This design was run with modified .lib files in place of the original ASAP7 PDK's. Gate delays, capacitances and power were changed (see the excerpt below), so these are not the results of the original ASAP7. The PDK's .lef, .gds and wire RC files are unchanged.

`src/rtl/serial_addsub_ctrl_pkg.sv`:
```
// ============================================================================
// Module      : serial_addsub_pkg
// Description : Shared state encoding and operation codes for the bit-serial
//               add/subtract sequencer.
// Revision    : 1.0 - initial release
// ============================================================================
`default_nettype none

package serial_addsub_pkg;

  typedef enum logic [1:0] {
    IDLE = 2'd0,
    RUN  = 2'd1,
    DONE = 2'd2
  } state_t;

  localparam logic OP_ADD = 1'b0;
  localparam logic OP_SUB = 1'b1;

endpackage

`default_nettype wire

```
`src/rtl/serial_addsub_ctrl_if.sv`:
```
// ============================================================================
// Module      : serial_addsub_ctrl_if
// Description : Start/done request bus between a requester and the serial
//               add/subtract sequencer.
// Revision    : 1.0 - initial release
// ============================================================================
`default_nettype none

interface serial_addsub_ctrl_if #(
  parameter int WIDTH = 8
);

  logic             start;
  logic             op;
  logic [WIDTH-1:0] opa;
  logic [WIDTH-1:0] opb;
  logic             busy;
  logic             done;
  logic [WIDTH-1:0] result;
  logic             cout;
  logic             ovf;

  modport master (
    output start, op, opa, opb,
    input  busy, done, result, cout, ovf
  );

  modport slave (
    input  start, op, opa, opb,
    output busy, done, result, cout, ovf
  );

endinterface

`default_nettype wire

```
`src/rtl/serial_addsub_ctrl_bit_cell.sv`:
```
// ============================================================================
// Module      : addsub_bit_cell
// Description : Single-bit full adder/subtractor built from two half
//               add/sub stages whose carries/borrows are ORed.
// Revision    : 1.0 - initial release
// ============================================================================
`default_nettype none

module addsub_bit_cell
  import serial_addsub_pkg::*;
(
  input  logic a,
  input  logic b,
  input  logic cin,
  input  logic op,
  output logic r,
  output logic cout
);

  logic w_sub;
  logic w_s1;
  logic w_c1;
  logic w_c2;

  // A half stage generates x&y for add and ~x&y for sub, hence x^op.
  assign w_sub = (op == OP_SUB);
  assign w_s1  = a ^ b;
  assign w_c1  = (a ^ w_sub) & b;
  assign r     = w_s1 ^ cin;
  assign w_c2  = (w_s1 ^ w_sub) & cin;
  assign cout  = w_c1 | w_c2;

endmodule

`default_nettype wire

```
`src/rtl/serial_addsub_ctrl.sv`:
```
// ============================================================================
// Module      : serial_addsub_ctrl
// Description : Bit-serial WIDTH-bit adder/subtractor; one bit per clock,
//               LSB first, behind a start/done handshake.
// Revision    : 1.0 - initial release
// ============================================================================
`default_nettype none

module serial_addsub_ctrl
  import serial_addsub_pkg::*;
#(
  parameter int WIDTH = 8
) (
  input  logic                 clk,
  input  logic                 rst,
  serial_addsub_ctrl_if.slave  bus
);

  localparam int CNT_W = $clog2(WIDTH + 1);
  localparam logic [CNT_W-1:0] C_LAST_BIT = CNT_W'(WIDTH - 1);

  state_t             r_state;
  logic [WIDTH-1:0]   r_a;
  logic [WIDTH-1:0]   r_b;
  logic [WIDTH-1:0]   r_res;
  logic [CNT_W-1:0]   r_cnt;
  logic               r_op;
  logic               r_carry;
  logic               r_busy;
  logic               r_done;
  logic               r_cout;
  logic               r_ovf;

  logic               w_bit;
  logic               w_carry;
  logic               w_ovf;
  logic [WIDTH-1:0]   w_res_next;

  addsub_bit_cell u_cell (
    .a    (r_a[0]),
    .b    (r_b[0]),
    .cin  (r_carry),
    .op   (r_op),
    .r    (w_bit),
    .cout (w_carry)
  );

  // Result bits enter at the MSB so the value is LSB-aligned after WIDTH shifts.
  generate
    if (WIDTH == 1) begin : g_res_single
      assign w_res_next = w_bit;
    end else begin : g_res_multi
      assign w_res_next = {w_bit, r_res[WIDTH-1:1]};
    end
  endgenerate

  // On the last bit r_a[0]/r_b[0] are the operand MSBs and w_bit is the result MSB.
  assign w_ovf = (r_op == OP_ADD) ? (~(r_a[0] ^ r_b[0]) & (w_bit ^ r_a[0]))
                                  : ( (r_a[0] ^ r_b[0]) & (w_bit ^ r_a[0]));

  always_ff @(posedge clk or posedge rst) begin
    if (rst) begin
      r_state <= IDLE;
      r_a     <= '0;
      r_b     <= '0;
      r_res   <= '0;
      r_cnt   <= '0;
      r_op    <= 1'b0;
      r_carry <= 1'b0;
      r_busy  <= 1'b0;
      r_done  <= 1'b0;
      r_cout  <= 1'b0;
      r_ovf   <= 1'b0;
    end else begin
      case (r_state)
        IDLE: begin
          if (bus.start) begin
            r_state <= RUN;
            r_busy  <= 1'b1;
            r_a     <= bus.opa;
            r_b     <= bus.opb;
            r_op    <= bus.op;
            r_carry <= 1'b0;
            r_cnt   <= '0;
            r_res   <= '0;
            r_cout  <= 1'b0;
            r_ovf   <= 1'b0;
          end
        end
        RUN: begin
          r_a     <= r_a >> 1;
          r_b     <= r_b >> 1;
          r_res   <= w_res_next;
          r_carry <= w_carry;
          r_cnt   <= r_cnt + CNT_W'(1);
          if (r_cnt == C_LAST_BIT) begin
            r_state <= DONE;
            r_done  <= 1'b1;
            r_cout  <= w_carry;
            r_ovf   <= w_ovf;
          end
        end
        DONE: begin
          r_state <= IDLE;
          r_done  <= 1'b0;
          r_busy  <= 1'b0;
        end
        default: begin
          r_state <= IDLE;
          r_done  <= 1'b0;
          r_busy  <= 1'b0;
        end
      endcase
    end
  end

  assign bus.busy   = r_busy;
  assign bus.done   = r_done;
  assign bus.result = r_res;
  assign bus.cout   = r_cout;
  assign bus.ovf    = r_ovf;

endmodule

`default_nettype wire

```
`src/flat_wrapper.sv`:
```
// flat-port wrapper written by rule: the top's interface ports become plain ports
module serial_addsub_ctrl_flat import serial_addsub_pkg::*;
#(
  parameter int WIDTH = 8
)
  (clk, rst, bus_start, bus_op, bus_opa, bus_opb, bus_busy, bus_done, bus_result, bus_cout, bus_ovf);
  serial_addsub_ctrl_if #(.WIDTH(WIDTH)) bus_i ();
  input  logic clk;
  input  logic rst;
  input wire logic [$bits(bus_i.start)-1:0] bus_start;
  input wire logic [$bits(bus_i.op)-1:0] bus_op;
  input wire logic [$bits(bus_i.opa)-1:0] bus_opa;
  input wire logic [$bits(bus_i.opb)-1:0] bus_opb;
  output wire logic [$bits(bus_i.busy)-1:0] bus_busy;
  output wire logic [$bits(bus_i.done)-1:0] bus_done;
  output wire logic [$bits(bus_i.result)-1:0] bus_result;
  output wire logic [$bits(bus_i.cout)-1:0] bus_cout;
  output wire logic [$bits(bus_i.ovf)-1:0] bus_ovf;
  assign bus_i.start = bus_start;
  assign bus_i.op = bus_op;
  assign bus_i.opa = bus_opa;
  assign bus_i.opb = bus_opb;
  assign bus_busy = bus_i.busy;
  assign bus_done = bus_i.done;
  assign bus_result = bus_i.result;
  assign bus_cout = bus_i.cout;
  assign bus_ovf = bus_i.ovf;
  serial_addsub_ctrl #(.WIDTH(WIDTH)) u_core (.clk(clk), .rst(rst), .bus(bus_i));
endmodule
```
`config.mk`:
```
export PLATFORM = asap7
export DESIGN_NAME = serial_addsub_ctrl_flat
export DESIGN_NICKNAME = d
export VERILOG_FILES = /design/src/rtl/serial_addsub_ctrl_pkg.sv /design/src/rtl/serial_addsub_ctrl_if.sv /design/src/rtl/serial_addsub_ctrl_bit_cell.sv /design/src/rtl/serial_addsub_ctrl.sv /design/src/flat_wrapper.sv
export SDC_FILE = /design/constraint.sdc
export NUM_CORES = 1
export LEC_CHECK = 0
export ABC_AREA = 1
export BUFFER_PORTS_ARGS = -buffer_cell BUFx4_ASAP7_75t_R
export CORE_MARGIN = 1.5
export CORE_UTILIZATION = 45
export CORNER = WC
export CTS_CLUSTER_SIZE = 14
export DETAILED_ROUTE_END_ITERATION = 16
export HOLD_SLACK_MARGIN = 6.0
export PLACE_DENSITY = 0.67
export SLEW_MARGIN = 20
export SYNTH_ARGS = -nofsm -noshare
export SYNTH_HDL_FRONTEND = slang
export SYNTH_SLANG_ARGS = --single-unit
export WC_NLDM_LIB_FILES = /design/modified/asap7sc7p5t_AO_RVT_SS_nldm_211120.lib /design/modified/asap7sc7p5t_INVBUF_RVT_SS_nldm_220122.lib /design/modified/asap7sc7p5t_OA_RVT_SS_nldm_211120.lib /design/modified/asap7sc7p5t_SIMPLE_RVT_SS_nldm_211120.lib /design/modified/asap7sc7p5t_SEQ_RVT_SS_nldm_220123.lib
```
`constraint.sdc`:
```
# times in ps, capacitances in fF
create_clock -name clk -period 270 [get_ports clk]
set_clock_uncertainty 5 [all_clocks]
set_input_delay 27 -clock clk [delete_from_list [all_inputs] [get_ports clk]]
set_output_delay 27 -clock clk [all_outputs]
set_load 1 [all_outputs]
```
`asap7_excerpts/config.mk`:
```
# Some lines of asap7/config.mk
# A value set with ?= is a default, which the design's own settings replace.
export DONT_USE_CELLS          = *x1p*_ASAP7* *xp*_ASAP7*
export DONT_USE_CELLS          += SDF* ICG*
export PLACE_DENSITY ?= 0.60
export MIN_ROUTING_LAYER       ?= M2
export MIN_CLK_ROUTING_LAYER   ?= M4
export MAX_ROUTING_LAYER       ?= M7
```
`asap7_excerpts/tech.lef`:
```
# Some lines of asap7/lef/asap7_tech_1x_201209.lef
LAYER M2
  TYPE ROUTING ;
  DIRECTION HORIZONTAL ;
  WIDTH 0.018 ;
  PITCH 0.045 0.036 ;
END M2
LAYER M3
  TYPE ROUTING ;
  DIRECTION VERTICAL ;
  PITCH 0.036 ;
  WIDTH 0.018 ;
END M3
LAYER M4
  TYPE ROUTING ;
  DIRECTION HORIZONTAL ;
  PITCH 0.048 ;
  WIDTH 0.024 ;
END M4
LAYER M5
  TYPE ROUTING ;
  DIRECTION VERTICAL ;
  PITCH 0.048 ;
  WIDTH 0.024 ;
END M5
LAYER M6
  TYPE ROUTING ;
  DIRECTION HORIZONTAL ;
  PITCH 0.064 ;
  WIDTH 0.032 ;
END M6
LAYER M7
  TYPE ROUTING ;
  DIRECTION VERTICAL ;
  PITCH 0.064 ;
  WIDTH 0.032 ;
  TYPE ROUTING ;
  DIRECTION VERTICAL ;
END M7
# Some lines of asap7/lef/asap7sc7p5t_28_R_1x_220121a.lef
SITE asap7sc7p5t
  CLASS CORE ;
  SIZE 0.054 BY 0.270 ;
END asap7sc7p5t
```
`asap7_excerpts/setRC.tcl`:
```
# Some lines of asap7/setRC.tcl
# kohm/um and fF/um, for estimates until the routed wires are extracted.
set_layer_rc -layer M2 -resistance 4.62311E-02 -capacitance 1.84542E-01
set_layer_rc -layer M3 -resistance 3.63251E-02 -capacitance 1.53955E-01
set_layer_rc -layer M4 -resistance 2.03083E-02 -capacitance 1.89434E-01
set_layer_rc -layer M5 -resistance 1.93005E-02 -capacitance 1.71593E-01
set_layer_rc -layer M6 -resistance 1.18619E-02 -capacitance 1.76146E-01
set_layer_rc -layer M7 -resistance 1.25311E-02 -capacitance 1.47030E-01
set_wire_rc -signal -resistance 3.23151E-02 -capacitance 1.73323E-01
set_wire_rc -clock -resistance 5.13971E-02 -capacitance 1.44549E-01
```
`asap7_excerpts/modified/cells.lib`:
```
/* modified .lib (not the original values) */
/* An excerpt, not the whole library; the values are the modified ones that the flow read. It holds,
   for a selection of cell families, the type with the most instances after synthesis (run 1). Some
   cells of the worst setup path after layout (run 1) are included. Delay tables are given for some
   arcs of that path, cut to the rows and columns near its slews and loads. Of an arc's conditions,
   only those that set its delay on the path are kept. The other tables are samples, cut to their
   first index points. Units and nominal conditions, the same in each file, are given once.
   Everything else is left out. */
/* /design/modified/asap7sc7p5t_AO_RVT_SS_nldm_211120.lib (modified) */
library (asap7sc7p5t_AO_RVT_SS_nldm_211120) {
  delay_model : table_lookup;
  capacitive_load_unit (1,ff);
  leakage_power_unit : "1pW";
  time_unit : "1ps";
  voltage_unit : "1V";
  nom_voltage : 0.63;
  lu_table_template (delay_template_7x7_x1) {
    variable_1 : input_net_transition;
    variable_2 : total_output_net_capacitance;
  }
  cell (AO21x1_ASAP7_75t_R) {
    area : 0.08748;
    leakage_power () {
      value : 877.564;
    }
    pin (Y) {
      direction : output;
      function : "(A1 * A2) + (B)";
      timing () {
        related_pin : "A1";
        timing_sense : positive_unate;
        timing_type : combinational;
        cell_rise (delay_template_7x7_x1) {
          index_1 ("5, 10, 20");
          index_2 ("0.72, 1.44");
          values ( \
            "22.8133, 27.6678", \
            "23.9807, 28.8381", \
            "26.2386, 31.0643" \
          );
        }
      }
    }
    pin (A1) {
      direction : input;
      capacitance : 0.771759;
    }
    pin (A2) {
      direction : input;
      capacitance : 0.792378;
    }
    pin (B) {
      direction : input;
      capacitance : 0.793711;
    }
  }
}
/* /design/modified/asap7sc7p5t_INVBUF_RVT_SS_nldm_220122.lib (modified) */
library (asap7sc7p5t_INVBUF_RVT_SS_nldm_211120) {
  lu_table_template (delay_template_7x7_x1) {
    variable_1 : input_net_transition;
    variable_2 : total_output_net_capacitance;
  }
  cell (BUFx3_ASAP7_75t_R) {
    area : 0.08748;
    leakage_power () {
      value : 1131.54;
    }
    pin (Y) {
      direction : output;
      function : "A";
      timing () {
        related_pin : "A";
        timing_sense : positive_unate;
        timing_type : combinational;
        cell_rise (delay_template_7x7_x1) {
          index_1 ("5, 10");
          index_2 ("1.44, 2.88");
          values ( \
            "15.5609, 18.2789", \
            "16.8371, 19.5435" \
          );
        }
      }
    }
    pin (A) {
      direction : input;
      capacitance : 0.652355;
    }
  }
  cell (INVx1_ASAP7_75t_R) {
    area : 0.04374;
    leakage_power () {
      value : 579.87;
    }
    pin (Y) {
      direction : output;
      function : "!A";
    }
    pin (A) {
      direction : input;
      capacitance : 0.821848;
    }
  }
  cell (INVx2_ASAP7_75t_R) {
    area : 0.05832;
    pin (Y) {
      direction : output;
      function : "!A";
      timing () {
        related_pin : "A";
        timing_sense : negative_unate;
        timing_type : combinational;
        cell_rise (delay_template_7x7_x1) {
          index_1 ("40, 80, 160");
          index_2 ("1.44, 2.88, 5.76");
          values ( \
            "15.283, 20.8343, 28.9316", \
            "20.1898, 27.8806, 39.2826", \
            "26.4279, 36.8952, 52.7637" \
          );
        }
      }
    }
    pin (A) {
      direction : input;
      capacitance : 1.57529;
    }
  }
  cell (INVx8_ASAP7_75t_R) {
    area : 0.1458;
    pin (Y) {
      direction : output;
      function : "!A";
      timing () {
        related_pin : "A";
        timing_sense : negative_unate;
        timing_type : combinational;
        cell_fall (delay_template_7x7_x1) {
          index_1 ("40, 80");
          index_2 ("23.04, 46.08");
          values ( \
            "25.5668, 36.9078", \
            "34.9792, 49.0968" \
          );
        }
      }
    }
    pin (A) {
      direction : input;
      capacitance : 6.06892;
    }
  }
}
/* /design/modified/asap7sc7p5t_OA_RVT_SS_nldm_211120.lib (modified) */
library (asap7sc7p5t_OA_RVT_SS_nldm_211120) {
  lu_table_template (delay_template_7x7_x1) {
    variable_1 : input_net_transition;
    variable_2 : total_output_net_capacitance;
  }
  power_lut_template (power_template_7x7_x1) {
    variable_1 : input_transition_time;
    variable_2 : total_output_net_capacitance;
  }
  cell (OA21x2_ASAP7_75t_R) {
    area : 0.10206;
    pin (Y) {
      direction : output;
      function : "(A1 * B) + (A2 * B)";
      timing () {
        related_pin : "A1";
        timing_sense : positive_unate;
        timing_type : combinational;
        cell_rise (delay_template_7x7_x1) {
          index_1 ("20, 40");
          index_2 ("11.52, 23.04, 46.08");
          values ( \
            "41.3335, 63.2427, 106.841", \
            "45.1356, 67.0535, 110.665" \
          );
        }
      }
      timing () {
        related_pin : "B";
        timing_sense : positive_unate;
        timing_type : combinational;
        when : "(A1 * !A2)";
        cell_rise (delay_template_7x7_x1) {
          index_1 ("20, 40, 80");
          index_2 ("1.44, 2.88");
          values ( \
            "20.7904, 24.2088", \
            "23.7106, 27.127", \
            "28.5805, 32.0965" \
          );
        }
      }
    }
    pin (A1) {
      direction : input;
      capacitance : 0.738727;
    }
    pin (A2) {
      direction : input;
      capacitance : 0.781811;
    }
    pin (B) {
      direction : input;
      capacitance : 0.765516;
    }
  }
  cell (OAI21x1_ASAP7_75t_R) {
    area : 0.11664;
    leakage_power () {
      value : 878.237;
    }
    pin (Y) {
      direction : output;
      function : "(!A1 * !A2) + (!B)";
      internal_power () {
        related_pin : "B";
        when : "(!A1 * A2)";
        rise_power (power_template_7x7_x1) {
          index_1 ("5, 10, 20");
          index_2 ("0.72, 1.44, 2.88");
          values ( \
            "0.135363, 0.137056, 0.138543", \
            "0.132957, 0.134647, 0.137043", \
            "0.129712, 0.131988, 0.133585" \
          );
        }
      }
    }
    pin (A1) {
      direction : input;
      capacitance : 1.48067;
    }
    pin (A2) {
      direction : input;
      capacitance : 1.25909;
    }
    pin (B) {
      direction : input;
      capacitance : 1.68129;
    }
  }
}
/* /design/modified/asap7sc7p5t_SIMPLE_RVT_SS_nldm_211120.lib (modified) */
library (asap7sc7p5t_SIMPLE_RVT_SS_nldm_211120) {
  lu_table_template (delay_template_7x7_x1) {
    variable_1 : input_net_transition;
    variable_2 : total_output_net_capacitance;
  }
  power_lut_template (power_template_7x7_x1) {
    variable_1 : input_transition_time;
    variable_2 : total_output_net_capacitance;
  }
  cell (AND2x2_ASAP7_75t_R) {
    area : 0.08748;
    leakage_power () {
      value : 1400.25;
    }
    pin (Y) {
      direction : output;
      function : "(A * B)";
      timing () {
        related_pin : "A";
        timing_sense : positive_unate;
        timing_type : combinational;
        cell_rise (delay_template_7x7_x1) {
          index_1 ("5, 10, 20");
          index_2 ("1.44, 2.88, 5.76");
          values ( \
            "29.1815, 35.0328, 45.3385", \
            "30.6521, 36.5004, 46.8134", \
            "33.3536, 39.1837, 49.4935" \
          );
        }
      }
      internal_power () {
        related_pin : "B";
        rise_power (power_template_7x7_x1) {
          index_1 ("5, 10");
          index_2 ("1.44, 2.88");
          values ( \
            "0.10969, 0.114469", \
            "0.108349, 0.112811" \
          );
        }
      }
    }
    pin (A) {
      direction : input;
      capacitance : 0.496721;
    }
    pin (B) {
      direction : input;
      capacitance : 0.544331;
    }
  }
  cell (NAND2x1_ASAP7_75t_R) {
    area : 0.08748;
    leakage_power () {
      value : 673.134;
    }
    pin (Y) {
      direction : output;
      function : "(!A) + (!B)";
      timing () {
        related_pin : "B";
        timing_sense : negative_unate;
        timing_type : combinational;
        cell_rise (delay_template_7x7_x1) {
          index_1 ("40, 80");
          index_2 ("0.72, 1.44, 2.88");
          values ( \
            "21.026, 26.7428, 35.6925", \
            "28.0035, 35.7741, 47.8892" \
          );
        }
      }
    }
    pin (A) {
      direction : input;
      capacitance : 0.91565;
    }
    pin (B) {
      direction : input;
      capacitance : 0.9152;
    }
  }
  cell (NOR2x1_ASAP7_75t_R) {
    area : 0.08748;
    leakage_power () {
      value : 527.487;
    }
    pin (Y) {
      direction : output;
      function : "(!A * !B)";
      timing () {
        related_pin : "A";
        timing_sense : negative_unate;
        timing_type : combinational;
        cell_rise (delay_template_7x7_x1) {
          index_1 ("5, 10, 20");
          index_2 ("0.72, 1.44");
          values ( \
            "11.0163, 14.6899", \
            "12.3057, 16.0065", \
            "14.5377, 18.2662" \
          );
        }
      }
    }
    pin (A) {
      direction : input;
      capacitance : 1.11884;
    }
    pin (B) {
      direction : input;
      capacitance : 1.13723;
    }
  }
  cell (OR2x2_ASAP7_75t_R) {
    area : 0.08748;
    leakage_power () {
      value : 918.681;
    }
    pin (Y) {
      direction : output;
      function : "(A) + (B)";
      timing () {
        related_pin : "A";
        timing_sense : positive_unate;
        timing_type : combinational;
        cell_rise (delay_template_7x7_x1) {
          index_1 ("5, 10");
          index_2 ("1.44, 2.88, 5.76");
          values ( \
            "21.4688, 25.8358, 33.7396", \
            "23.0186, 27.3814, 35.3101" \
          );
        }
      }
    }
    pin (A) {
      direction : input;
      capacitance : 0.591292;
    }
    pin (B) {
      direction : input;
      capacitance : 0.608526;
    }
  }
  cell (TIEHIx1_ASAP7_75t_R) {
    area : 0.04374;
    leakage_power () {
      value : 0.947957;
    }
    pin (H) {
      direction : output;
      function : "1";
    }
  }
  cell (XNOR2x2_ASAP7_75t_R) {
    area : 0.16038;
    leakage_power () {
      value : 1574.38;
    }
    pin (Y) {
      direction : output;
      function : "(A * B) + (!A * !B)";
      timing () {
        related_pin : "A";
        timing_sense : positive_unate;
        timing_type : combinational;
        when : "B";
        cell_rise (delay_template_7x7_x1) {
          index_1 ("5, 10, 20");
          index_2 ("1.44, 2.88");
          values ( \
            "23.2026, 27.4847", \
            "24.1656, 28.4491", \
            "26.0634, 30.3391" \
          );
        }
      }
    }
    pin (A) {
      direction : input;
      capacitance : 1.20894;
    }
    pin (B) {
      direction : input;
      capacitance : 1.15078;
    }
  }
}
/* /design/modified/asap7sc7p5t_SEQ_RVT_SS_nldm_220123.lib (modified) */
library (asap7sc7p5t_SEQ_RVT_SS_nldm_220123) {
  lu_table_template (delay_template_7x7) {
    variable_1 : input_net_transition;
    variable_2 : total_output_net_capacitance;
  }
  power_lut_template (passive_power_template_7x1) {
    variable_1 : input_transition_time;
  }
  cell (DFFASRHQNx1_ASAP7_75t_R) {
    area : 0.37908;
    leakage_power () {
      value : 3163.47;
    }
    pin (QN) {
      direction : output;
      function : "IQN";
      timing () {
        related_pin : "CLK";
        timing_sense : non_unate;
        timing_type : rising_edge;
        cell_fall (delay_template_7x7) {
          index_1 ("10, 20, 40");
          index_2 ("2.88, 5.76");
          values ( \
            "69.795, 83.3488", \
            "72.2258, 85.7855", \
            "76.789, 90.3395" \
          );
        }
      }
    }
    pin (CLK) {
      direction : input;
      capacitance : 0.429642;
      internal_power () {
        when : "(!D * !RESETN * !SETN * !QN)";
        rise_power (passive_power_template_7x1) {
          index_1 ("5, 10, 20");
          values ( \
            "0.165569, 0.164343, 0.162401" \
          );
        }
      }
    }
    pin (D) {
      direction : input;
      capacitance : 0.522533;
    }
    pin (RESETN) {
      direction : input;
      capacitance : 0.696985;
    }
    pin (SETN) {
      direction : input;
      capacitance : 1.01615;
    }
    ff (IQN,IQNN) {
      clear : "!SETN";
      clocked_on : "CLK";
      next_state : "!D";
      preset : "!RESETN";
    }
  }
}
```
(results with the modified .lib)
## Yosys cells after proc, flatten, opt, wreduce, memory -nomap -nowiden

Cells that the tools add are included.

| word-level totals | value |
|---|---|
| output and inout port bits | 12 |
| input bits | 20 |
| logic and storage cells | 59 |
| register bits after elaboration | 36 |

| cells by class | value |
|---|---|
| mux-type cells | 22 |
| reduce and logical (&&, ||, !) cells | 8 |
| bitwise operators | 13 |
| $add $sub $neg | 1 |
| equality and inequality tests | 4 |

Operators with widths:

| cell | number |
|---|---|
| $pmux 8 s2 | 3 |
| $mux 8 | 3 |
| $pmux 1 s2 | 5 |
| $reduce_and 2->1 | 5 |
| $pmux 4 s2 | 1 |
| $mux 1 | 6 |
| $xor 1x1->1 | 5 |
| $add 4x1->4 const B | 1 |
| $and 1x1->1 | 4 |
| $eq 4x3->1 const B | 1 |
| $mux 2 | 2 |
| $mux 4 | 1 |
| $pmux 2 s2 | 1 |
| $not 1->1 | 3 |
| $reduce_and 3->1 | 1 |
| $eq 2x1->1 const B | 1 |
| $logic_not 2->1 | 1 |
| $ne 2x1->1 const B | 1 |
| $ne 2x2->1 const B | 1 |
| $reduce_bool 2->1 | 1 |
| $or 1x1->1 | 1 |

## Longest topological paths before layout

Gate-level depths: netlist (run 1).

| logic depth | value |
|---|---|
| depth after elaboration | 7 |
| depth in mapped cells | 7 |

## By module

A second synthesis (run 1) with hierarchy kept.

| second synthesis, totals | value |
|---|---|
| cell total of the unflattened synthesis | 178 |
| area, all modules | 28.110 um^2 |

By module, submodules not included:

| module | times used | area each (um^2) | seq. area each (um^2) | cells each |
|---|---|---|---|---|
| serial_addsub_ctrl | 1 | 27.308 | 13.647 | 172 |
| addsub_bit_cell | 1 | 0.802 | 0.000 | 6 |

## Least setup slack after synthesis (run 1)

Ideal clock, no wire load.

| timing path | value |
|---|---|
| kind | reg-to-reg |
| start point | register u_core.r_state[0] |
| end point | register u_core.r_b[3] |
| path buffers | 2 |
| setup slack | 39.1 ps |
| arrival time | 204.6 ps |
| cell stages (with the launch flop) | 8 |
| data required time | 243.7 ps |
| path through | DFFASRHQNx1 INVx2 OA21x2 BUFx12f INVx8 BUFx12f NAND2x2 OA21x2 |

| between the ends | value |
|---|---|
| word-level cells in the longest chain between the ends | 3 |
| elaborated cells between the ends (all ways) | 6 |

Ends and longest elaborated chain:

| what | RTL line | source |
|---|---|---|
| from (decl) | serial_addsub_ctrl.sv:22 | `state_t r_state;` |
| from (signal assigned) | serial_addsub_ctrl.sv:63 | `r_state <= IDLE;` |
| from (signal assigned) | serial_addsub_ctrl.sv:78 | `r_state <= RUN;` |
| from (signal assigned) | serial_addsub_ctrl.sv:97 | `r_state <= DONE;` |
| $eq 2x1->1 or $logic_not 2->1 (tied branches) | serial_addsub_ctrl.sv:75 | `case (r_state)` |
| $reduce_bool 2->1 (no line) or $ne 2x2->1 (tied branches) | -- |  |
| $reduce_and 2->1 (no line) | -- |  |
| to (signal assigned) | serial_addsub_ctrl.sv:81 | `r_b <= bus.opb;` |
| to (signal assigned) | serial_addsub_ctrl.sv:92 | `r_b <= r_b >> 1;` |
| to (decl) | serial_addsub_ctrl.sv:24 | `logic [WIDTH-1:0] r_b;` |

Several ways; a longest one is shown, not always the timed one.
A chain may end at the register's enable or synchronous reset.

## Worst setup path after layout (run 1)

| timing path | value |
|---|---|
| start point | register u_core.r_state[0] |
| end point | register u_core.r_a[1] |

| between the ends | value |
|---|---|
| word-level cells in the longest chain between the ends | 3 |
| elaborated cells between the ends (all ways) | 6 |

Ends and longest elaborated chain:

| what | RTL line | source |
|---|---|---|
| $eq 2x1->1 or $logic_not 2->1 (tied branches) | serial_addsub_ctrl.sv:75 |  |
| $reduce_bool 2->1 (no line) or $ne 2x2->1 (tied branches) | -- |  |
| $reduce_and 2->1 (no line) | -- |  |
| to (signal assigned) | serial_addsub_ctrl.sv:80 | `r_a <= bus.opa;` |
| to (signal assigned) | serial_addsub_ctrl.sv:91 | `r_a <= r_a >> 1;` |
| to (decl) | serial_addsub_ctrl.sv:23 | `logic [WIDTH-1:0] r_a;` |

Several ways; a longest one is shown, not always the timed one.

## Cells and area after synthesis (run 1), for the excerpt's cell types

Instances and area:

| cell | number | area (um^2) |
|---|---|---|
| DFFASRHQNx1 | 36 | 13.647 |
| OAI21x1 | 25 | 2.916 |
| OA21x2 | 18 | 1.837 |
| INVx1 | 18 | 0.787 |
| AND2x2 | 12 | 1.050 |
| NAND2x1 | 11 | 0.962 |
| NOR2x1 | 11 | 0.962 |
| XNOR2x2 | 4 | 0.642 |
| AO21x1 | 4 | 0.350 |
| BUFx3 | 3 | 0.262 |
| OR2x2 | 2 | 0.175 |
| INVx8 | 1 | 0.146 |
| INVx2 | 1 | 0.058 |
| TIEHIx1 | 1 | 0.044 |
| types not in the excerpt (8) | 25 | 3.703 |
| total | 172 | 27.542 |

## Worst setup path after layout (run 1), arc by arc

Extracted parasitics: loads include the wires, and delays are computed at the effective capacitance, not at the whole load.

| start of the path | value |
|---|---|
| kind | reg-to-reg |
| launch clock arrival | 53.6 ps |

Arcs:

| cell | pins | transitions | wire delay to the input (ps) | input transition (ps) | load capacitance (fF) | arc delay (ps) |
|---|---|---|---|---|---|---|
| DFFASRHQNx1 | CLK->QN | rise->fall | 0.0 | 34.5 | 3.45 | 78.1 |
| INVx2 | A->Y | fall->rise | 0.1 | 43.9 | 2.73 | 20.8 |
| OA21x2 | A1->Y | rise->rise | 0.1 | 24.5 | 14.65 | 47.8 |
| INVx8 | A->Y | rise->fall | 0.6 | 68.5 | 26.14 | 30.9 |
| NAND2x1 | B->Y | fall->rise | 7.5 | 48.5 | 1.01 | 25.0 |
| OA21x2 | B->Y | rise->rise | 0.1 | 27.2 | 0.58 | 19.8 |

| at the end point | value |
|---|---|
| arrival time | 284.6 ps |
| data required time | 299.2 ps |
| setup slack | 14.6 ps |

(results with the modified .lib)
==> results of run 1 <==
[registers in the layout, summed over array words and instances (netlist names)]
register and flops:
u_core.r_cnt 4, u_core.bus.cout 1, u_core.bus.busy 1, u_core.r_b 8, u_core.bus.result 8, u_core.r_a 8, u_core.r_state 2, u_core.r_op 1
u_core.bus.ovf 1, u_core.r_carry 1, u_core.bus.done 1
[worst max-delay path by stage]
stage | endpoint | cells after the start
2_1_floorplan | u_core.r_b[3] | 7
3_3_place_gp | u_core.r_a[3] | 5
3_5_place_dp | u_core.r_a[1] | 5
4_1_cts | u_core.r_a[1] | 5
5_1_grt | u_core.r_a[1] | 5
6_report | u_core.r_a[1] | 5
[worst reg2reg max path: cells and delay by family (launching register included)]
| kind | cells | stage delay [ps] |
|---|---|---|
| AND/OR/NAND/NOR | 1 | 33 |
| flip-flops | 1 | 78 |
| buffers and inverters | 2 | 52 |
| AO/OA/AOI/OAI | 2 | 68 |
[stage by stage]
step	utilization, %	worst slack, ps
after CTS	58.51	20.00
after global routing	58.51	9.222
final	58.51	14.56
after floorplan	-	39.08
after detailed placement	56.92	26.02
after global placement	56.92	28.88
[cell usage in the layout (no fill, tap or decap), drive strengths merged, types with 4 or more instances in the layout]
master / synthesis / routed
BUF: 8 / 46
DFFASRHQN: 36 / 36
TIEHI: 1 / 36
OAI21: 25 / 25
INV: 20 / 20
NAND2: 19 / 19
OA21: 18 / 18
AND2: 12 / 12
NOR2: 11 / 11
OAI22: 9 / 9
AO21: 4 / 4
XNOR2: 4 / 4
[area by class of cell]
type / instances / share of cell area, %
flip-flops and latches: 36 / 39.68
clock buffers: 7 / 2.077
multi-input cells: 107 / 34.25
repair buffers: 39 / 11.74
inverters: 20 / 2.925
well taps: 56 / 4.748
tie cells: 36 / 4.578
[cells in the mapped netlist]
| cell | instances | area share, % |
|---|---|---|
| DFFASRHQNx1 | 36 | 50 |
| OAI21x1 | 25 | 11 |
| INVx1 | 18 | 2.9 |
| OA21x2 | 18 | 6.7 |
| AND2x2 | 12 | 3.8 |
| NAND2x1 | 11 | 3.5 |
| NOR2x1 | 11 | 3.5 |
| OAI22x1 | 9 | 4.8 |
| NAND2x2 | 8 | 4.2 |
| AO21x1 | 4 | 1.3 |
| XNOR2x2 | 4 | 2.3 |
| BUFx3 | 3 | 0.95 |
| BUFx12f | 2 | 1.9 |
| BUFx2 | 2 | 0.53 |
| OR2x2 | 2 | 0.64 |
| AND3x2 | 1 | 0.37 |
| BUFx6f | 1 | 0.53 |
| INVx2 | 1 | 0.21 |
| INVx8 | 1 | 0.53 |
| OA22x2 | 1 | 0.53 |
| TIEHIx1 | 1 | 0.16 |
| XOR2x2 | 1 | 0.58 |
[cell families (layout without fill, tap and decap cells)]
| family | after synthesis | after routing | share of synthesized area [%] |
|---|---|---|---|
| other | 1 | 36 | 0.1588 |
| and+or+nand+nor | 45 | 45 | 16.04 |
| DFF | 36 | 36 | 49.55 |
| buffers and inverters | 28 | 66 | 7.517 |
| AOI/OAI and AO/OA | 57 | 57 | 23.82 |
| xor gates and xnor gates | 5 | 5 | 2.912 |
[routing by layer]
layer / track usage (%) / part of all wire (%)
M3: 9.307 / 48
M4: 2.232 / 9.2
M6: 0 / 0
M5: 2.200 / 4.7
M2: 10.86 / 38
M7: 0 / 0
[power by group through the flow]
stage	Combinational [W]	Sequential [W]	Clock (W)
6_report	0.000300	0.000227	0.0000586
5_1_grt	0.000319	0.000231	0.0000638
3_5_place_dp	0.000303	0.000230	0
3_3_place_gp	0.000300	0.000230	0
2_1_floorplan	0.000263	0.000224	0
4_1_cts	0.000304	0.000228	0.0000601
[timing repair]
action | in CTS | in global routing
endpoints found under the hold margin | 3 | 0
hold buffers | 3 | 0
resized for setup | 0 | 0
==> run metrics, run 1 <==
final WL=444 um; Achievable Freq=3.915 GHz; Crit path max-delay family=flip-flops; Final Critical Period=255.4 ps; Ys Warns=1; routed wl M4=41 um; gpl congestion=0.4974; initial drt markers=53; RSZ-0062 raised after global routing=no; Via density=5.651; WHS Path Cells=3; port bufs=31; Max-cap violations=0; M3 WL=211 um; Worst-Skew Late Latency=54 ps; total design power=0.0005860 W; worst-case reg-to-reg path depth=5; mean cell area of the mapped netlist=0.1601 sq um; ANT cells=0; Final Hold Fails=0; Setup Fix Bufs, Post-CTS=0; die width=10.82 um; type of the worst min-delay path=input port to flip-flop; gr ovfl total=0; Finished Cell Area=34.39 sq um; Worst VDD drop=4245 uV; H-Tree Depth=2; detailed placer's ending HPWL=334.9 um; CP peak stage delay=78 ps; Root Buffer=BUFx2; LEAKAGE=190.7 nW; Buf+Inv Stages, Crit Path=2; Cell Area, Placed=33.46 sq um; die area=117.1 sq um; sequential share of power=38.8%; vias in the first global route=1606; post-route ant nets=0; TritonCTS buffer count=5; R2R setup slack=15 ps; Sw Ratio=51.61%; Final Cycle Share=94.61%; Multi-input gate area=11.78 sq um; Hold Startpoint=bus_start; global-route wire length before repair=733 um; Die Height=10.82 um; Net Sw Power=0.0003024 W; crit end category=flip-flop; crit path max fanout=18; Clock Pin Slew Worst Setup and Hold Paths=36 ps; Synth Register Bits=36; Initial Utilization=46.85%; Worst Hold Slack=18.38 ps; Wirelength per Cell=1.475 um; Worst slew margin=40.45%; Arr. time, crit path=285 ps; Slowest cell on crit path=DFFASRHQNx1; Netlist Area Pre-Place=27.54 sq um; Critical Path Start=u_core.r_state[0]; Sink Count=36; startpoint types=flip-flop; origin of the critical flop-to-flop path=u_core.r_state[0]; Distinct cells, synth=22; CP Cell Sequence=INVx2 > OA21x2 > INVx8 > NAND2x1 > OA21x2; worst endpoint required time=299 ps; CTS max path bufs=2; core area=58.79 sq um; # IOs=32; fin cells=301; DR pass1 iterations=3; most used cell, CP=OA21x2; worst slew pin tran=190.6 ps; Routed M2 length=169 um; Residual DRC=0; CTS tree=built; critical path type=flip-flop to flip-flop; register area=13.65 sq um; Int Power=0.0002834 W; nets=265; Synth Instances=172; Setup-failing EPs final=0; Cell Pwr Density=17040 mW/mm^2; Hold Crit Endpoint=u_core.r_carry; clock power share=10.0%; area grow syn2layout=24.88%; post-synthesis sequential area ratio=49.55%; max-slew violations=0; GRT Total Usage=5.004%; power share of the combinational group=51.2%; fraction of layout cells with a size suffix above 1=39.18%; via count=1701; outcome=finished clean; Sum Neg Setup Slack=0 ps; pin count of the biggest net entering global routing=37; placed cell count=291; reg2reg end=u_core.r_a[1]; # fillers=323; num rows=28
Note: power is estimated with default switching activity, not from simulation.
==> inputs of run 2 (changes only) <==
CORE_UTILIZATION = 55   (was 45)
GPL_TIMING_DRIVEN = 0   (was unset)
PLACE_DENSITY = 0.79   (was 0.67)
(results with the modified .lib)
==> run metrics, run 2 (synthesis results as in run 1) <==
outcome=finished clean; worst slew pin tran=96.51 ps (-94.07 ps); Multi-input gate area=11.78 sq um (unchanged); startpoint types=flip-flop; LEAKAGE=198.0 nW (+3.8%); CP Cell Sequence=INVx2 > OA21x2 > BUFx12f > INVx8 > BUFx12f > NAND2x2 > OA21x2; Sink Count=36 (unchanged); pin count of the biggest net entering global routing=21 (-43%); Setup-failing EPs final=0 (unchanged); final WL=467 um (+5.2%); num rows=25 (-11%); nets=270 (+1.9%); Worst-Skew Late Latency=56 ps (+2 ps); TritonCTS buffer count=5 (unchanged); Buf+Inv Stages, Crit Path=4 (+2); worst endpoint required time=301 ps (about the same); fraction of layout cells with a size suffix above 1=40.64% (+1.5 points); initial drt markers=24 (-55%); Final Hold Fails=0 (unchanged); DR pass1 iterations=2 (-1); critical path type=flip-flop to flip-flop; Clock Pin Slew Worst Setup and Hold Paths=38 ps (+2 ps); H-Tree Depth=2 (unchanged); CTS tree=built; Worst slew margin=69.84% (+29 points); max-slew violations=0 (unchanged); Die Height=10.08 um (-6.9%); Initial Utilization=58.12% (+11 points); area grow syn2layout=26.84%; type of the worst min-delay path=input port to async pin; crit path max fanout=10 (-8); Sum Neg Setup Slack=0 ps (unchanged); detailed placer's ending HPWL=364.5 um (+8.8%); R2R setup slack=19 ps (+4 ps); ANT cells=0 (unchanged); gpl congestion=0.5085 (+2.2%); register area=13.65 sq um (unchanged); die area=101.5 sq um (-13%); GRT Total Usage=6.154% (+1.1 points); Worst VDD drop=4271 uV (+0.60%); # fillers=263 (-19%); Arr. time, crit path=282 ps (-3 ps); vias in the first global route=1715 (+6.8%); pre-CTS setup slack=28.26 ps (+2.239 ps); via count=1745 (+2.6%); Residual DRC=0 (unchanged); Final Critical Period=251.3 ps (-4.101 ps); Resized cells post-CTS=0 (unchanged); # IOs=32 (unchanged); Slowest cell on crit path=DFFASRHQNx1; Root Buffer=BUFx2; Max-cap violations=0 (unchanged); Wirelength per Cell=1.551 um (+5.2%); Cell Pwr Density=17110 mW/mm^2 (+0.44%); Final Cycle Share=93.09% (-1.5 points); hold-fix buffers at CTS=4 (+1); post-route ant nets=0 (unchanged); Crit path max-delay family=buffers and inverters; gr ovfl total=0 (unchanged); RSZ-0062 raised after global routing=no; CP peak stage delay=79 ps (about the same); min setup slack post-route=18.66 ps (+4.101 ps); CTS max path bufs=2 (unchanged); port bufs=31 (unchanged); Via density=5.797 (+2.6%); fin util=73.72% (+15 points); crit end category=flip-flop; most frequent cells in the layout=DFFASRHQNx1 (36), TIEHIx1 (36), BUFx4 (31); core area=47.39 sq um (-19%); Achievable Freq=3.979 GHz (+1.6%); global-route wire length before repair=792 um (+8.0%); Setup Fix Bufs, Post-CTS=0 (unchanged); die width=10.08 um (-6.9%)
## run 2: layer usage
layer | wire, um | vias up | global-route usage (%) | part of all wire (%)
M3 | 240 | 81 | 12.45 | 51
M7 | 0 | - | 0 | 0
M6 | 0 | 0 | 0 | 0
M1 | - | 674 | - | -
M2 | 167 | 966 | 12.49 | 36
M5 | 24 | 0 | 2.627 | 5.1
M4 | 35 | 24 | 2.498 | 7.5
## run 2: final cells by class
class                           instances  area share [%]
Multi-Input combinational cell        107           33.72
Clock inverter                          1          0.1669
Tie cell                               36           4.508
Sequential cell                        36           39.07
Buffer                                  8           3.088
Clock buffer                            7           1.836
Tap cell                               50           4.174
Inverter                               20           2.880
Timing Repair Buffer                   36           10.56
## run 2: worst register-to-register path, stage by stage (launching register included)
cell         delay [ps]
DFFASRHQNx1          79
INVx2                21
OA21x2               24
BUFx12f              23
INVx8                19
BUFx12f              24
NAND2x2              17
OA21x2               19
## run 2: final timing paths
kind | start | end | depth (start not counted)
worst min register to register | u_core.bus.result[0] | u_core.bus.result[0] | 1
worst max register to register | u_core.r_state[0] | u_core.r_b[1] | 7
max in group asynchronous | rst | u_core.r_b[2] | 4
min in group clk | bus_op | u_core.r_op | 4
worst max-delay path | u_core.r_state[0] | u_core.r_b[1] | 7
worst min-delay path | rst | u_core.r_a[7] | 3
## run 2: where the power goes
part / switching (W) / internal [W] / leakage (nW)
Sequential: 0.0000732 / 0.000154 / 64.5
Clock: 0.0000412 / 0.0000181 / 4.54
Combinational: 0.000198 / 0.000113 / 129
Total: 0.000312 / 0.000285 / 198
## run 2: metrics by stage
step                cell area (sq um)  hold WS [ps]  power [W]  cells
floorplan                       29.07         32.18  0.0004866    207
global placement                33.69         50.12  0.0005333    288
detailed placement              33.94         50.23  0.0005421    289
CTS                             34.93         13.94  0.0006015    301
global route                    34.93         11.63  0.0006249    301
finish                          34.93         13.99  0.0005978    301
==> inputs of run 3 (changes only) <==
CELL_PAD_IN_SITES_DETAIL_PLACEMENT = 1   (was unset)
CELL_PAD_IN_SITES_GLOBAL_PLACEMENT = 2   (was unset)
CORE_UTILIZATION = 39   (was 55)
PLACE_DENSITY = unset   (was 0.79)
PLACE_DENSITY_LB_ADDON = 0.1   (was unset)
(results with the modified .lib)
==> run metrics, run 3 (synthesis results as in run 1) <==
outcome=finished clean; Final Hold Fails=0 (unchanged); gr ovfl total=0 (unchanged); GRT Total Usage=4.903% (-1.3 points); CTS max path bufs=2 (unchanged); origin of the critical flop-to-flop path=u_core.r_state[0]; Crit path depth=7 (unchanged); Wirelength per Cell=1.535 um (-1.0%); Root Buffer=BUFx2; Worst-Skew Late Latency=55 ps (about the same); worst-case reg-to-reg path depth=7 (unchanged); most frequent cells in the layout=DFFASRHQNx1 (36), TIEHIx1 (36), BUFx4 (31); M3 WL=226 um (-5.8%); worst endpoint required time=300 ps (about the same); ANT cells=0 (unchanged); detailed placer's ending HPWL=368.9 um (+1.2%); core area=67.80 sq um (+43%); initial drt markers=26 (+8.3%); Sum Neg Setup Slack=0 ps (unchanged); Final Critical Period=252.6 ps (+1.218 ps); vias in the first global route=1748 (+1.9%); routed wl M4=38 um (+8.6%); final WL=476 um (+1.9%); CP Cell Sequence=INVx2 > OA21x2 > BUFx12f > INVx8 > BUFx12f > NAND2x2 > OA21x2; CP peak stage delay=79 ps (about the same); crit end category=flip-flop; total design power=0.0005921 W (-0.96%); area grow syn2layout=27.58%; post-route ant nets=0 (unchanged); Buf+Inv Stages, Crit Path=4 (unchanged); H-Tree Depth=2 (unchanged); die area=130.0 sq um (+28%); gpl congestion=0.5187 (+2.0%); Achievable Freq=3.960 GHz (-0.48%); Via density=5.410 (-6.7%); LEAKAGE=197.1 nW (-0.44%); CTS tree=built; top sig layer=M5; crit path max fanout=10 (unchanged); Crit path max-delay family=buffers and inverters; pin count of the biggest net entering global routing=21 (unchanged); die width=11.40 um (+13%); Critical Path Start=u_core.r_state[0]; Slowest cell on crit path=DFFASRHQNx1; port bufs=31 (unchanged); Arr. time, crit path=283 ps (about the same); Resized cells post-CTS=0 (unchanged); Setup Fix Bufs, Post-CTS=0 (unchanged); num rows=30 (+20%); Initial Utilization=40.62% (-17 points); Die Height=11.40 um (+13%); critical path type=flip-flop to flip-flop; Max-cap violations=0 (unchanged); reg2reg end=u_core.r_b[5]; R2R setup slack=17 ps (about the same); # IOs=32 (unchanged); DR pass1 iterations=2 (unchanged); worst slew pin tran=105.7 ps (+9.155 ps); Clock Pin Slew Worst Setup and Hold Paths=37 ps (about the same); nets=270 (unchanged); Final Cycle Share=93.54% (+0.45 points); Sink Count=36 (unchanged); Cell Pwr Density=16850 mW/mm^2 (-1.5%); Residual DRC=0 (unchanged); startpoint types=flip-flop; Worst slew margin=66.98% (-2.9 points); Setup-failing EPs final=0 (unchanged); via count=1677 (-3.9%); RSZ-0062 raised after global routing=no; fraction of layout cells with a size suffix above 1=40.40% (-0.24 points); Worst Setup EP=u_core.r_b[5]; global-route wire length before repair=845 um (+6.7%); Worst VDD drop=3593 uV (-16%); type of the worst min-delay path=input port to flip-flop; max-slew violations=0 (unchanged); Routed M2 length=192 um (+15%); TritonCTS buffer count=5 (unchanged)
## run 3: how the worst min path moves through the flow
| stage | startpoint | end | slack [ps] | cells after the start |
|---|---|---|---|---|
| final | bus_opb[5] | u_core.r_b[5] | 18 | 4 |
| after global routing | bus_opb[7] | u_core.r_b[7] | 15 | 3 |
| after CTS | bus_opb[5] | u_core.r_b[5] | 17 | 4 |
| after detailed placement | u_core.bus.result[0] | u_core.bus.result[0] | 50 | 1 |
| after global placement | u_core.bus.result[0] | u_core.bus.result[0] | 50 | 1 |
| after floorplan | bus_op | u_core.r_op | 32 | 2 |
## run 3: final cells by class
type                       count  area (sq um)
multi-input combinational    107         11.78
clock buffer                   7        0.6415
timing repair buffer          36         3.660
fill                         465         32.66
inverter                      20         1.006
buffer                         8         1.079
sequential                    36         13.65
tap                           60         1.750
tie                           36         1.575
## run 3: per-layer routing
metal  GRT usage, %  vias up
M7                0        -
M6                0        0
M5            1.665        0
M4            2.451       21
M3            9.324       57
M2            10.59      926
M1                -      673
## run 3: repair_timing
item,4_1_cts,5_1_grt
endpoints found under the hold margin,22,0
endpoints found under the setup margin,0,0
hold buffers,4,0
## run 3: worst min-delay path, cell delays in order
cell and delay (ps):
BUFx4 24, NAND2x1 18, OAI21x1 8, OA21x2 20
## run 3: power by group
part	switching (W)	total, W	internal, W
logic	0.000196	0.000309	0.000113
clock network	0.0000389	0.0000565	0.0000176
registers	0.0000725	0.000227	0.000154
total	0.000307	0.000592	0.000285
## run 3: metrics by stage
stage | setup slack [ps] | cell area, sq um | hold WS (ps) | cells | util, %
after detailed placement | 24.80 | 34.20 | 50.40 | 299 | 50.45
after global placement | 24.76 | 33.99 | 50.44 | 298 | 50.13
after CTS | 18.59 | 35.14 | 16.55 | 310 | 51.83
final | 17.45 | 35.14 | 18.38 | 310 | 51.83
after global routing | 9.021 | 35.14 | 15.07 | 310 | 51.83
after floorplan | 39.08 | 29.07 | 32.18 | 207 | -
